$ cat config.mk
export PLATFORM = asap7
export DESIGN_NAME = alu_issue_stage_flat
export DESIGN_NICKNAME = d
export VERILOG_FILES = /design/src/rtl/alu_issue_stage_if.sv /design/src/rtl/alu_issue_stage.sv /design/src/flat_wrapper.sv
export SDC_FILE = /design/constraint.sdc
export NUM_CORES = 1
export LEC_CHECK = 0
export BUFFER_PORTS_ARGS = -buffer_cell BUFx4_ASAP7_75t_R
export CAP_MARGIN = 10
export CORE_MARGIN = 1
export CORE_UTILIZATION = 30
export CORNER = TC
export CTS_CLUSTER_SIZE = 20
export DETAILED_ROUTE_END_ITERATION = 6
export GPL_ROUTABILITY_DRIVEN = 1
export RECOVER_POWER = 50
export SYNTH_ARGS = -nofsm -noshare
export SYNTH_HDL_FRONTEND = slang
export SYNTH_SLANG_ARGS = --single-unit
$ cat constraint.sdc
# times in ps, capacitances in fF
create_clock -name clk -period 500 [get_ports clk]
set_input_delay 125 -clock clk [delete_from_list [all_inputs] [get_ports clk]]
set_output_delay 125 -clock clk [all_outputs]
set_load 5 [all_outputs]
$ cat src/rtl/alu_issue_stage_if.sv
// Issue-stage bus: upstream decoded instruction in, ALU operand bundle out, plus flush.
// The slave modport is the issue stage itself; master is whoever drives it.
interface alu_issue_stage_if #(
   parameter int XLEN    = 32,
   parameter int RADDR_W = 5
);
   logic               flush_i;
   logic               in_valid_i;
   logic               in_ready_o;
   logic [6:0]         opcode_i;
   logic [2:0]         funct3_i;
   logic [6:0]         funct7_i;
   logic [XLEN-1:0]    rs1_data_i;
   logic [XLEN-1:0]    rs2_data_i;
   logic [XLEN-1:0]    imm_i;
   logic [XLEN-1:0]    pc_i;
   logic [RADDR_W-1:0] rd_i;
   logic               out_valid_o;
   logic               out_ready_i;
   logic [3:0]         alu_op_o;
   logic [XLEN-1:0]    alu_a_o;
   logic [XLEN-1:0]    alu_b_o;
   logic [2:0]         funct3_o;
   logic [RADDR_W-1:0] rd_o;
   logic               illegal_o;

   modport slave (
      input  flush_i, in_valid_i, opcode_i, funct3_i, funct7_i,
             rs1_data_i, rs2_data_i, imm_i, pc_i, rd_i, out_ready_i,
      output in_ready_o, out_valid_o, alu_op_o, alu_a_o, alu_b_o,
             funct3_o, rd_o, illegal_o
   );

   modport master (
      output flush_i, in_valid_i, opcode_i, funct3_i, funct7_i,
             rs1_data_i, rs2_data_i, imm_i, pc_i, rd_i, out_ready_i,
      input  in_ready_o, out_valid_o, alu_op_o, alu_a_o, alu_b_o,
             funct3_o, rd_o, illegal_o
   );
endinterface

$ cat src/rtl/alu_issue_stage.sv
// ID->EX issue stage: decodes an RV32I instruction into ALU opcode/operands and
// holds it in an output register backed by one skid register for full throughput.
module alu_issue_stage #(
   parameter int XLEN    = 32,
   parameter int RADDR_W = 5
) (
   input logic             clk,
   input logic             rst,
   alu_issue_stage_if.slave bus
);

   typedef enum logic [3:0] {
      ALU_AND  = 4'b0000,
      ALU_OR   = 4'b0001,
      ALU_ADD  = 4'b0010,
      ALU_EQ   = 4'b0011,
      ALU_SLL  = 4'b0100,
      ALU_SRL  = 4'b0101,
      ALU_SRA  = 4'b0111,
      ALU_XOR  = 4'b1000,
      ALU_NOR  = 4'b1001,
      ALU_SUB  = 4'b1010,
      ALU_GE   = 4'b1100,
      ALU_GEU  = 4'b1101,
      ALU_SLT  = 4'b1110,
      ALU_SLTU = 4'b1111
   } aluOpE;

   localparam logic [6:0] OPC_OP     = 7'b0110011;
   localparam logic [6:0] OPC_OPIMM  = 7'b0010011;
   localparam logic [6:0] OPC_LOAD   = 7'b0000011;
   localparam logic [6:0] OPC_STORE  = 7'b0100011;
   localparam logic [6:0] OPC_BRANCH = 7'b1100011;
   localparam logic [6:0] OPC_LUI    = 7'b0110111;
   localparam logic [6:0] OPC_AUIPC  = 7'b0010111;
   localparam logic [6:0] OPC_JAL    = 7'b1101111;
   localparam logic [6:0] OPC_JALR   = 7'b1100111;
   localparam logic [6:0] F7_ZERO    = 7'b0000000;
   localparam logic [6:0] F7_ALT     = 7'b0100000;

   typedef struct packed {
      logic [3:0]         op;
      logic [XLEN-1:0]    a;
      logic [XLEN-1:0]    b;
      logic [2:0]         funct3;
      logic [RADDR_W-1:0] rd;
      logic               illegal;
   } entryT;

   // Shared OP/OP-IMM funct3 map; alt selects SUB over ADD and SRA over SRL.
   function automatic aluOpE aluFromF3(input logic [2:0] f3, input logic alt);
      case (f3)
         3'b000:  aluFromF3 = alt ? ALU_SUB : ALU_ADD;
         3'b001:  aluFromF3 = ALU_SLL;
         3'b010:  aluFromF3 = ALU_SLT;
         3'b011:  aluFromF3 = ALU_SLTU;
         3'b100:  aluFromF3 = ALU_XOR;
         3'b101:  aluFromF3 = alt ? ALU_SRA : ALU_SRL;
         3'b110:  aluFromF3 = ALU_OR;
         default: aluFromF3 = ALU_AND;
      endcase
   endfunction

   entryT      decD;
   aluOpE      decOp;
   logic       decLegal;
   logic [XLEN-1:0] decA;
   logic [XLEN-1:0] decB;

   always_comb begin
      decOp    = ALU_AND;
      decA     = '0;
      decB     = '0;
      decLegal = 1'b1;
      case (bus.opcode_i)
         OPC_OP: begin
            decA     = bus.rs1_data_i;
            decB     = bus.rs2_data_i;
            decOp    = aluFromF3(bus.funct3_i, bus.funct7_i[5]);
            decLegal = (bus.funct7_i == F7_ZERO) ||
                       ((bus.funct7_i == F7_ALT) &&
                        ((bus.funct3_i == 3'b000) || (bus.funct3_i == 3'b101)));
         end
         OPC_OPIMM: begin
            decA  = bus.rs1_data_i;
            decB  = bus.imm_i;
            // Only shifts carry funct7; elsewhere those bits belong to the immediate.
            decOp = aluFromF3(bus.funct3_i, (bus.funct3_i == 3'b101) & bus.funct7_i[5]);
            if (bus.funct3_i == 3'b001)
               decLegal = (bus.funct7_i == F7_ZERO);
            else if (bus.funct3_i == 3'b101)
               decLegal = (bus.funct7_i == F7_ZERO) || (bus.funct7_i == F7_ALT);
         end
         OPC_LOAD, OPC_STORE: begin
            decA  = bus.rs1_data_i;
            decB  = bus.imm_i;
            decOp = ALU_ADD;
         end
         OPC_BRANCH: begin
            decA = bus.rs1_data_i;
            decB = bus.rs2_data_i;
            case (bus.funct3_i[2:1])
               2'b00:   decOp = ALU_SUB;
               2'b10:   decOp = ALU_SLT;
               2'b11:   decOp = ALU_SLTU;
               default: decLegal = 1'b0;
            endcase
         end
         OPC_LUI: begin
            decB  = bus.imm_i;
            decOp = ALU_ADD;
         end
         OPC_AUIPC: begin
            decA  = bus.pc_i;
            decB  = bus.imm_i;
            decOp = ALU_ADD;
         end
         OPC_JAL, OPC_JALR: begin
            decA  = bus.pc_i;
            decB  = XLEN'(4);
            decOp = ALU_ADD;
         end
         default: decLegal = 1'b0;
      endcase

      decD.funct3  = bus.funct3_i;
      decD.rd      = bus.rd_i;
      decD.illegal = !decLegal;
      decD.op      = decLegal ? decOp : ALU_AND;
      decD.a       = decLegal ? decA  : '0;
      decD.b       = decLegal ? decB  : '0;
   end

   logic  outValid_q, outValid_d;
   logic  skidValid_q, skidValid_d;
   entryT out_q, out_d;
   entryT skid_q, skid_d;
   logic  inReady;
   logic  accept;
   logic  transfer;

   assign inReady  = !skidValid_q && !rst;
   assign accept   = bus.in_valid_i && inReady;
   assign transfer = outValid_q && bus.out_ready_i;

   // OUT refills from SKID first so ordering stays FIFO; flush drops everything.
   always_comb begin
      outValid_d  = outValid_q;
      skidValid_d = skidValid_q;
      out_d       = out_q;
      skid_d      = skid_q;
      if (bus.flush_i) begin
         outValid_d  = 1'b0;
         skidValid_d = 1'b0;
      end else if (!outValid_q || transfer) begin
         if (skidValid_q) begin
            out_d       = skid_q;
            outValid_d  = 1'b1;
            skidValid_d = 1'b0;
         end else if (accept) begin
            out_d      = decD;
            outValid_d = 1'b1;
         end else begin
            outValid_d = 1'b0;
         end
      end else if (accept) begin
         skid_d      = decD;
         skidValid_d = 1'b1;
      end
   end

   always_ff @(posedge clk) begin
      if (rst) begin
         outValid_q  <= 1'b0;
         skidValid_q <= 1'b0;
         out_q       <= '0;
         skid_q      <= '0;
      end else begin
         outValid_q  <= outValid_d;
         skidValid_q <= skidValid_d;
         out_q       <= out_d;
         skid_q      <= skid_d;
      end
   end

   assign bus.in_ready_o  = inReady;
   assign bus.out_valid_o = outValid_q;
   assign bus.alu_op_o    = out_q.op;
   assign bus.alu_a_o     = out_q.a;
   assign bus.alu_b_o     = out_q.b;
   assign bus.funct3_o    = out_q.funct3;
   assign bus.rd_o        = out_q.rd;
   assign bus.illegal_o   = out_q.illegal;

endmodule

$ cat src/flat_wrapper.sv
// flat-port wrapper written by rule: the top's interface ports become plain ports
module alu_issue_stage_flat 
#(
   parameter int XLEN    = 32,
   parameter int RADDR_W = 5
)
  (clk, rst, bus_flush_i, bus_in_valid_i, bus_opcode_i, bus_funct3_i, bus_funct7_i, bus_rs1_data_i, bus_rs2_data_i, bus_imm_i, bus_pc_i, bus_rd_i, bus_out_ready_i, bus_in_ready_o, bus_out_valid_o, bus_alu_op_o, bus_alu_a_o, bus_alu_b_o, bus_funct3_o, bus_rd_o, bus_illegal_o);
  alu_issue_stage_if #(.XLEN(XLEN), .RADDR_W(RADDR_W)) bus_i ();
  input logic clk;
  input logic rst;
  input wire logic [$bits(bus_i.flush_i)-1:0] bus_flush_i;
  input wire logic [$bits(bus_i.in_valid_i)-1:0] bus_in_valid_i;
  input wire logic [$bits(bus_i.opcode_i)-1:0] bus_opcode_i;
  input wire logic [$bits(bus_i.funct3_i)-1:0] bus_funct3_i;
  input wire logic [$bits(bus_i.funct7_i)-1:0] bus_funct7_i;
  input wire logic [$bits(bus_i.rs1_data_i)-1:0] bus_rs1_data_i;
  input wire logic [$bits(bus_i.rs2_data_i)-1:0] bus_rs2_data_i;
  input wire logic [$bits(bus_i.imm_i)-1:0] bus_imm_i;
  input wire logic [$bits(bus_i.pc_i)-1:0] bus_pc_i;
  input wire logic [$bits(bus_i.rd_i)-1:0] bus_rd_i;
  input wire logic [$bits(bus_i.out_ready_i)-1:0] bus_out_ready_i;
  output wire logic [$bits(bus_i.in_ready_o)-1:0] bus_in_ready_o;
  output wire logic [$bits(bus_i.out_valid_o)-1:0] bus_out_valid_o;
  output wire logic [$bits(bus_i.alu_op_o)-1:0] bus_alu_op_o;
  output wire logic [$bits(bus_i.alu_a_o)-1:0] bus_alu_a_o;
  output wire logic [$bits(bus_i.alu_b_o)-1:0] bus_alu_b_o;
  output wire logic [$bits(bus_i.funct3_o)-1:0] bus_funct3_o;
  output wire logic [$bits(bus_i.rd_o)-1:0] bus_rd_o;
  output wire logic [$bits(bus_i.illegal_o)-1:0] bus_illegal_o;
  assign bus_i.flush_i = bus_flush_i;
  assign bus_i.in_valid_i = bus_in_valid_i;
  assign bus_i.opcode_i = bus_opcode_i;
  assign bus_i.funct3_i = bus_funct3_i;
  assign bus_i.funct7_i = bus_funct7_i;
  assign bus_i.rs1_data_i = bus_rs1_data_i;
  assign bus_i.rs2_data_i = bus_rs2_data_i;
  assign bus_i.imm_i = bus_imm_i;
  assign bus_i.pc_i = bus_pc_i;
  assign bus_i.rd_i = bus_rd_i;
  assign bus_i.out_ready_i = bus_out_ready_i;
  assign bus_in_ready_o = bus_i.in_ready_o;
  assign bus_out_valid_o = bus_i.out_valid_o;
  assign bus_alu_op_o = bus_i.alu_op_o;
  assign bus_alu_a_o = bus_i.alu_a_o;
  assign bus_alu_b_o = bus_i.alu_b_o;
  assign bus_funct3_o = bus_i.funct3_o;
  assign bus_rd_o = bus_i.rd_o;
  assign bus_illegal_o = bus_i.illegal_o;
  alu_issue_stage #(.XLEN(XLEN), .RADDR_W(RADDR_W)) u_core (.clk(clk), .rst(rst), .bus(bus_i));
endmodule
==> flow_summary_export.csv, run 1 <==
group,metric,value,unit
detailed_routing,m2Wirelength,1.39,mm
placement,place.gp.congestion,0.532,
setup_path,critical_path_arrival,517,ps
detailed_routing,m3_length,1.47,mm
clock_network,hold_buffers,0,
status,status,"finished, final reports clean",
grt,grtUsageTotal,7.82,%
floorplanning,initial_core_util,30.4,%
clock_network,cts.sinks,156,
logic_synthesis,ys_async_sr_fraction,0,%
logic_synthesis,synth.most_common_cell,"DFFHQNx1",
clock_network,cts-buffers-inserted,17,
detailed_routing,route.antenna.remaining_nets,0,
timing,rsz0062_at_grt,"no",
logic_synthesis,ys_types,33,
logic_synthesis,ys_seq_area_share,36.1,%
clock_network,cts_root_buf,"BUFx4",
timing,tns,0,ps
setup_path,critPathTopFamily,"compound AO/OA/AOI/OAI gates",
setup_path,cp_slowest_cell,"OA211x2",
setup_path,worst-setup-path-type,"primary input to flop",
logic_synthesis,synth-seq-cells,156,
grt,grt_max_degree,108,
final_layout,seqCellArea,45.5,µm²
timing,relSlewSlack,6.81,%
floorplanning,coreArea,413,µm²
logic_synthesis,yosysTopAreaCell,"DFFHQNx1",
timing,final-hold-violation-count,0,
detailed_routing,drt-total-wl,3.29,mm
setup_path,worstReg2RegStart,"u_core.skidValid_q$_SDFFE_PP0P_",
placement,pre_cts_ws,56.2,ps
final_layout,num-nets-final,1299,
logic_synthesis,syn_inst,968,
logic_synthesis,synth_ff_type,"DFFHQNx1",
clock_network,cts_tree,"built",
clock_network,clock_path_buffers,2,
timing,fin_worst_skew,5.65,ps
timing,fmax,2250,MHz
clock_network,cts_max_level,4,
logic_synthesis,synthTopCellsByCount,"DFFHQNx1, OA21x2, OA211x2, INVx1, BUFx2",
timing,worst_slew_pin_slew,298,ps
detailed_routing,drc_errors,0,
min_path,min_path_type,"flop to flop",
logic_synthesis,syn_area,126,µm²
setup_path,r2r_slack,144,ps
detailed_routing,route.m4.wl,292,µm
timing,slew_viol_final,0,
grt,grt_overflow,0,
clock_network,cts_resized,0,
setup_path,crit_required,574,ps
grt,grt_pass1_vias,9255,
logic_synthesis,yosys.area.top_type_share,36.1,%
setup_path,path_cells,"BUFx4, AND2x2, AND2x2, OA211x2, OR3x2, BUFx2, OA211x2, OA21x2",
final_layout,final_area,154,µm²
flow_run,maxCapViolations,0,
detailed_routing,drtIter0Drc,228,
power_and_ir_drop,p_leak,0.166,µW
final_layout,drive_gt1_share,52.4,%
floorplanning,ios,234,
final_layout,multi_input_area,67.4,µm²
timing,setup_violations,0,
setup_path,path_max_fanout,53,
detailed_routing,routed_via_density,7.68,
detailed_routing,drt_pre_antenna_iters,4,
min_path,hold_start,"u_core.bus.funct3_o[0]$_SDFFE_PP0P_",
final_layout,syn_to_final_growth,22.6,%
clock_network,cts_setup_buffers,0,
setup_path,worst_setup_path_start_kind,"primary input",
logic_synthesis,mappedNetlistNets,1123,
detailed_routing,vias,10000,
floorplanning,die_height,22.5,µm
placement,port_buffers,233,
final_layout,fill_cells,1986,
floorplanning,die_area,505,µm²
timing,fin_crit,444,ps
placement,hpwl,2.17,mm
setup_path,critPathLaunch,"bus_opcode_i[1]",
timing,post-route-worst-setup-slack,56.4,ps
detailed_routing,wl_per_cell,2.52,µm
setup_path,critical_path.max_stage_delay,64,ps
grt,grt_pass1_wl,5.05,mm
power_and_ir_drop,p_per_area,5590,nW/µm²
power_and_ir_drop,irDropWorstVdd,2.12,mV
setup_path,worst-path-buf-inv,2,
clock_network,clock_latency,86,ps
floorplanning,rows,75,
clock_network,cts.clk_slew.worst_paths,17,ps
logic_synthesis,yosys_warnings,1,
power_and_ir_drop,total_power,862,µW
final_layout,num_antenna_cells,0,
logic_synthesis,synth_area_leaders,"DFFHQNx1, OA21x2, OA211x2, OAI21x1, BUFx2",
setup_path,endpoint_kind,"flop",
logic_synthesis,syn_avg_cell_area,0.130,µm²
timing,period_share,88.7,%
floorplanning,die_x,22.5,µm
placement,placed_cell_area,149,µm²
sequential cells by signal, summed over array words and instances (netlist names):
register and flops:
u_core.bus.alu_a_o 32, u_core.bus.alu_b_o 32, u_core.bus.alu_op_o 4, u_core.bus.funct3_o 3, u_core.bus.illegal_o 1, u_core.bus.out_valid_o 1
u_core.bus.rd_o 5, u_core.skidValid_q 1, u_core.skid_q 77
per-layer routing:
layer / part of all wire [%] / vias to the layer above / GRT usage, %
M1: - / 3869 / -
M2: 42 / 5457 / 18.9
M3: 45 / 569 / 14.2
M4: 8.9 / 145 / 3.02
M5: 4.2 / 0 / 2.37
M6: 0 / 0 / 0
M7: 0 / - / 0
final timing paths:
check,end,cells after the start
setup / recovery,u_core.skid_q[38]$_SDFFE_PP0P_,8
hold / removal,u_core.bus.funct3_o[0]$_SDFFE_PP0P_,1
setup reg to reg,u_core.skid_q[53]$_SDFFE_PP0P_,5
hold reg to reg,u_core.bus.funct3_o[0]$_SDFFE_PP0P_,1
where the power goes:
part           leakage, µW  total [µW]  switching (µW)  internal (µW)
registers           0.0344         381            2.24            378
logic                0.123         109            51.6           57.2
clock network      0.00837         372             150            222
total                0.166         862             204            658
per-stage QoR:
stage | cells | hold slack [ps] | util, %
2_1_floorplan | 968 | 56.4 | -
3_3_place_gp | 1275 | 58.3 | 36.0
3_5_place_dp | 1275 | 57.9 | 36.0
4_1_cts | 1307 | 58.7 | 37.4
5_1_grt | 1307 | 61.0 | 37.3
6_report | 1307 | 58.2 | 37.3
area by class of cell:
class / count / area share, %
multi-input combinational: 615 / 43.7
sequential: 156 / 29.5
timing repair buffer: 263 / 17.6
clock buffer: 26 / 3.42
tap: 150 / 2.84
inverter: 91 / 2.64
clock inverter: 6 / 0.302
cells in the final DEF (no fill, tap or decap), types with 4 or more instances in the layout:
cell type | synthesis | final
AOI211x1 | 8 | 8
AND3x1 | 7 | 7
OA211x2 | 121 | 121
NAND2x1 | 18 | 18
AO21x1 | 11 | 11
OAI21x1 | 68 | 68
INVx1 | 89 | 88
BUFx6f | 11 | 11
BUFx4 | 0 | 234
AO22x2 | 30 | 29
DFFHQNx1 | 156 | 155
AND4x1 | 6 | 6
NOR2x1 | 69 | 69
OA21x2 | 143 | 143
BUFx3 | 8 | 12
AND5x1 | 4 | 4
BUFx2 | 86 | 6
AO32x1 | 34 | 34
OR2x2 | 6 | 6
OR3x1 | 38 | 38
AO22x1 | 35 | 36
INVx3 | 0 | 6
BUFx10 | 0 | 21
kinds of logic after synthesis:
kind of cell | count (synthesis) | share of synthesized area (%)
buf+inv | 197 | 10.2
flops | 156 | 36.1
simple gates | 158 | 11.5
compound gates | 455 | 41.9
xor+xnor | 2 | 0.255
worst reg2reg max path, delay by kind of cell (launching register included):
kind                   cells  stage delay (ps)
buffers and inverters      2              108
and+or+nand+nor            1              102
DFF                        1               74
AOI/OAI and AO/OA          2               57
Note: power is estimated with default switching activity, not from simulation.
==> run 2, diff against run 1 <==
--- a/config.mk
+++ b/config.mk
@@ -7,12 +7,13 @@
 export LEC_CHECK = 0
 export BUFFER_PORTS_ARGS = -buffer_cell BUFx4_ASAP7_75t_R
 export CAP_MARGIN = 10
-export CORE_MARGIN = 1
+export CORE_MARGIN = 2
 export CORE_UTILIZATION = 30
 export CORNER = TC
 export CTS_CLUSTER_SIZE = 20
 export DETAILED_ROUTE_END_ITERATION = 6
 export GPL_ROUTABILITY_DRIVEN = 1
+export PLACE_DENSITY_LB_ADDON = 0.25
 export RECOVER_POWER = 50
 export SYNTH_ARGS = -nofsm -noshare
 export SYNTH_HDL_FRONTEND = slang
==> flow_summary_export.csv, run 2 (synthesis results as in run 1) <==
group,metric,value,unit
status,status,"finished, final reports clean",
detailed_routing,drtIter0Drc,257,
floorplanning,die_area,599,µm²
detailed_routing,m2Wirelength,1.38,mm
clock_network,cts_max_level,4,
grt,grt_pass1_wl,5.19,mm
timing,relSlewSlack,16.8,%
final_layout,syn_to_final_growth,22.0,%
detailed_routing,route.antenna.remaining_nets,0,
clock_network,cts-buffers-inserted,17,
floorplanning,die_height,24.5,µm
final_layout,num_antenna_cells,0,
floorplanning,ios,234,
setup_path,endpoint_kind,"primary output",
final_layout,fin_util,37.1,%
floorplanning,die_x,24.5,µm
detailed_routing,drt_pre_antenna_iters,4,
grt,grt_overflow,0,
timing,period_share,87.2,%
final_layout,final_common_cell,"BUFx4",
setup_path,critical_path_arrival,311,ps
placement,port_buffers,233,
flow_run,maxCapViolations,0,
detailed_routing,drc_errors,0,
timing,slew_viol_final,0,
placement,place.gp.congestion,0.537,
clock_network,cts_tree,"built",
timing,fin_crit,436,ps
timing,rsz0062_at_grt,"no",
detailed_routing,m3_length,1.51,mm
power_and_ir_drop,p_leak,0.162,µW
min_path,min_path_type,"flop to flop",
clock_network,cts_resized,0,
grt,grt_pass1_vias,9135,
final_layout,fin_cells,1295,
setup_path,crit_required,375,ps
detailed_routing,drt-total-wl,3.45,mm
setup_path,path_max_fanout,27,
clock_network,clock_latency,87,ps
setup_path,worst-setup-path-type,"flop to primary output",
timing,tns,0,ps
grt,grt_max_degree,144,
final_layout,regMostFlops,"u_core.skid_q",
final_layout,drive_gt1_share,51.9,%
clock_network,clock_path_buffers,2,
setup_path,worst_setup_path_start_kind,"flop",
detailed_routing,wl_per_cell,2.67,µm
setup_path,r2r_slack,67,ps
grt,grtUsageTotal,6.81,%
detailed_routing,route.m4.wl,384,µm
clock_network,hold_buffers,0,
final_layout,largest_register_ffs,77,
timing,worst_slew_pin_slew,266,ps
placement,hpwl,2.31,mm
clock_network,cts_root_buf,"BUFx4",
timing,fmax,2290,MHz
floorplanning,coreArea,413,µm²
power_and_ir_drop,p_per_area,5590,nW/µm²
detailed_routing,routed_via_density,7.64,
floorplanning,rows,75,
timing,fin_worst_skew,4.98,ps
clock_network,cts.clk_slew.worst_paths,18,ps
placement,placed_cells,1263,
timing,setup_violations,0,
final_layout,final_cell_mix,"BUFx4, DFFHQNx1, OA21x2",
clock_network,cts.sinks,156,
detailed_routing,vias,9893,
power_and_ir_drop,irDropWorstVdd,2.04,mV
final_layout,num-nets-final,1287,
clock_network,cts_setup_buffers,0,
floorplanning,initial_core_util,30.4,%
timing,final-hold-violation-count,0,
[run 2: cell count changes in the layout (fill, tap and decap cells not counted), sizes merged]
cell / change
CKINVDC: +3
BUF: -19
INV: +4
[run 2: path summary, 6_finish.rpt]
kind | depth (start not counted) | from | endpoint
worst max-delay path | 2 | u_core.skidValid_q$_SDFFE_PP0P_ | bus_in_ready_o
worst max register to register | 4 | u_core.skidValid_q$_SDFFE_PP0P_ | u_core.skid_q[12]$_SDFFE_PP0P_
worst min-delay path | 1 | u_core.bus.rd_o[0]$_SDFFE_PP0P_ | u_core.bus.rd_o[0]$_SDFFE_PP0P_
worst min register to register | 1 | u_core.bus.rd_o[0]$_SDFFE_PP0P_ | u_core.bus.rd_o[0]$_SDFFE_PP0P_
[run 2: metal layers]
metal | share of wire (%) | GRT usage, %
M3 | 44 | 12.4
M6 | 0 | 0
M5 | 5.0 | 2.26
M7 | 0 | 0
M4 | 11 | 3.49
M2 | 40 | 15.3
[run 2: cell type report]
type / count / area, µm²
well taps: 150 / 4.37
flip-flops and latches: 156 / 45.5
fillers: 1968 / 260
clock buffers: 19 / 4.24
multi-input cells: 615 / 67.5
clock inverters: 13 / 2.07
repair buffers: 251 / 25.8
inverters: 91 / 4.07
[run 2: worst max-delay path: stages, from the launching register on]
cell and delay [ps]:
DFFHQNx1 134, AND2x2 56, BUFx4 32
[run 2: power by group]
group          switching (µW)  internal [µW]  total (µW)
Clock                     173            197         370
Sequential               2.37            377         380
Combinational            51.3           57.1         109
[run 2: per-stage QoR]
stage | setup slack [ps] | hold WS [ps] | total power [µW] | cell area (µm²)
floorplan | 137 | 56.4 | 455 | 126
global placement | 56.5 | 58.4 | 502 | 147
detailed placement | 53.9 | 57.9 | 502 | 147
CTS | 95.8 | 58.7 | 866 | 154
global route | 47.2 | 60.3 | 882 | 154
finish | 64.1 | 58.1 | 858 | 154
==> run 3, diff against run 2 <==
--- a/config.mk
+++ b/config.mk
@@ -5,8 +5,7 @@
 export SDC_FILE = /design/constraint.sdc
 export NUM_CORES = 1
 export LEC_CHECK = 0
-export BUFFER_PORTS_ARGS = -buffer_cell BUFx4_ASAP7_75t_R
-export CAP_MARGIN = 10
+export BUFFER_PORTS_ARGS = -buffer_cell BUFx2_ASAP7_75t_R
 export CORE_MARGIN = 2
 export CORE_UTILIZATION = 30
 export CORNER = TC
==> constraint.sdc (replaced) <==
# times in ps, capacitances in fF
create_clock -name clk -period 380 [get_ports clk]
set_input_delay 95 -clock clk [delete_from_list [all_inputs] [get_ports clk]]
set_output_delay 95 -clock clk [all_outputs]
set_load 5 [all_outputs]
==> flow_summary_export.csv, run 3 (synthesis results as in run 1) <==
group,metric,value,unit
timing,final-hold-violation-count,0,
setup_path,path_max_fanout,62,
setup_path,worst_setup_path_start_kind,"flop",
detailed_routing,drtIter0Drc,243,
detailed_routing,drc_errors,0,
detailed_routing,drt-total-wl,3.51,mm
detailed_routing,route.antenna.remaining_nets,0,
detailed_routing,routed_via_density,7.65,
timing,relSlewSlack,35.1,%
timing,hold_ws,33.6,ps
placement,placed_cells,1279,
final_layout,largest_register_ffs,77,
power_and_ir_drop,p_switching,295,µW
flow_run,maxCapViolations,0,
final_layout,num-nets-final,1305,
power_and_ir_drop,power_frac_seq,45.0,%
status,status,"finished, final reports clean",
power_and_ir_drop,p_leak,0.154,µW
setup_path,crit_required,285,ps
final_layout,num_antenna_cells,0,
final_layout,drive_gt1_share,52.6,%
min_path,min_path_type,"primary input to flop",
final_layout,regMostFlops,"u_core.skid_q",
setup_path,critical_path_arrival,263,ps
clock_network,cts_max_level,4,
floorplanning,rows,75,
clock_network,hold_buffers,0,
clock_network,cts-buffers-inserted,17,
timing,slew_viol_final,0,
detailed_routing,vias,10000,
timing,fmax,2790,MHz
setup_path,worst-setup-path-type,"flop to primary output",
clock_network,cts_tree,"built",
final_layout,syn_to_final_growth,18.8,%
grt,grt_pass1_vias,9011,
detailed_routing,wl_per_cell,2.68,µm
grt,grtUsageTotal,6.90,%
placement,port_buffers,233,
grt,grt_overflow,0,
final_layout,final_common_cell,"BUFx2",
power_and_ir_drop,clock_power_share,43.5,%
timing,setup_violations,0,
floorplanning,initial_core_util,30.4,%
timing,tns,0,ps
setup_path,endpoint_kind,"primary output",
timing,fin_crit,358,ps
power_and_ir_drop,switching_share,26.5,%
placement,place.gp.congestion,0.546,
clock_network,cts.sinks,156,
timing,rsz0062_at_grt,"no",
final_layout,final_area,150,µm²
floorplanning,ios,234,
power_and_ir_drop,intPower,816,µW
final_layout,fin_cells,1312,
clock_network,clock_latency,88,ps
power_and_ir_drop,p_per_area,7430,nW/µm²
detailed_routing,drt_pre_antenna_iters,4,
power_and_ir_drop,p_comb_share,11.5,%
clock_network,clock_path_buffers,2,
placement,placed_cell_area,143,µm²
timing,period_share,94.2,%
floorplanning,coreArea,413,µm²
grt,grt_pass1_wl,5.26,mm
grt,grt_max_degree,144,
clock_network,cts_root_buf,"BUFx4",
floorplanning,die_area,599,µm²
final_layout,fin_util,36.2,%
floorplanning,die_x,24.5,µm
placement,hpwl,2.34,mm
final_layout,final_cell_mix,"BUFx2, DFFHQNx1, OA21x2",
floorplanning,die_height,24.5,µm
timing,worst_slew_pin_slew,208,ps
clock_network,cts.clk_slew.worst_paths,20,ps
final_layout,fill_cells,1968,
power_and_ir_drop,irDropWorstVdd,3.05,mV
timing,fin_worst_skew,6.51,ps
-- run 3: final timing paths --
| path | startpoint | to | slack (ps) | cells after the start |
|---|---|---|---|---|
| max | u_core.skidValid_q$_SDFFE_PP0P_ | bus_in_ready_o | 22 | 3 |
| min | rst | u_core.skid_q[11]$_SDFFE_PP0P_ | 34 | 2 |
| max reg2reg | u_core.skidValid_q$_SDFFE_PP0P_ | u_core.bus.alu_b_o[1]$_SDFFE_PP0P_ | 34 | 6 |
| min reg2reg | u_core.bus.funct3_o[2]$_SDFFE_PP0P_ | u_core.bus.funct3_o[2]$_SDFFE_PP0P_ | 58 | 1 |
-- run 3: stage by stage --
stage	total power [µW]	setup WS [ps]
floorplan	598	47.3
finish	1110	22.1
CTS	1120	0.465
detailed placement	644	9.55
global placement	644	14.2
global route	1140	6.86
-- run 3: critical path, stage by stage (launching register included) --
cell and delay, ps:
DFFHQNx3 80, BUFx12f 35, AND2x4 28, BUFx2 27
-- run 3: layout make-up --
| cell class | count | area, µm² | area share, % |
|---|---|---|---|
| Timing Repair Buffer | 269 | 22.0 | 14.7 |
| Sequential cell | 156 | 45.5 | 30.4 |
| Inverter | 91 | 4.05 | 2.71 |
| Clock buffer | 20 | 4.36 | 2.92 |
| Multi-Input combinational cell | 615 | 67.5 | 45.2 |
| Clock inverter | 11 | 1.62 | 1.08 |
| Tap cell | 150 | 4.37 | 2.93 |
-- run 3: per-layer routing --
layer	track usage (%)	wire length [µm]	share of wire [%]	vias to the layer above
M1	-	-	-	3880
M4	3.28	378	11	140
M5	2.25	179	5.1	0
M3	12.7	1550	44	589
M7	0	0	0	-
M6	0	0	0	0
M2	15.7	1410	40	5424
-- run 3: power groups by stage --
stage,Sequential [µW],Clock (µW),Combinational (µW)
finish,500,484,127
global route,499,507,134
CTS,500,492,127
detailed placement,517,0,127
global placement,517,0,127
floorplan,517,0,81.4
-- run 3: timing repair --
action / 4_1_cts / 5_1_grt
setup endpoints to repair: 1 / 1
resized for setup: 2 / 2
setup buffers: 0 / 1
pin swaps: 0 / 1
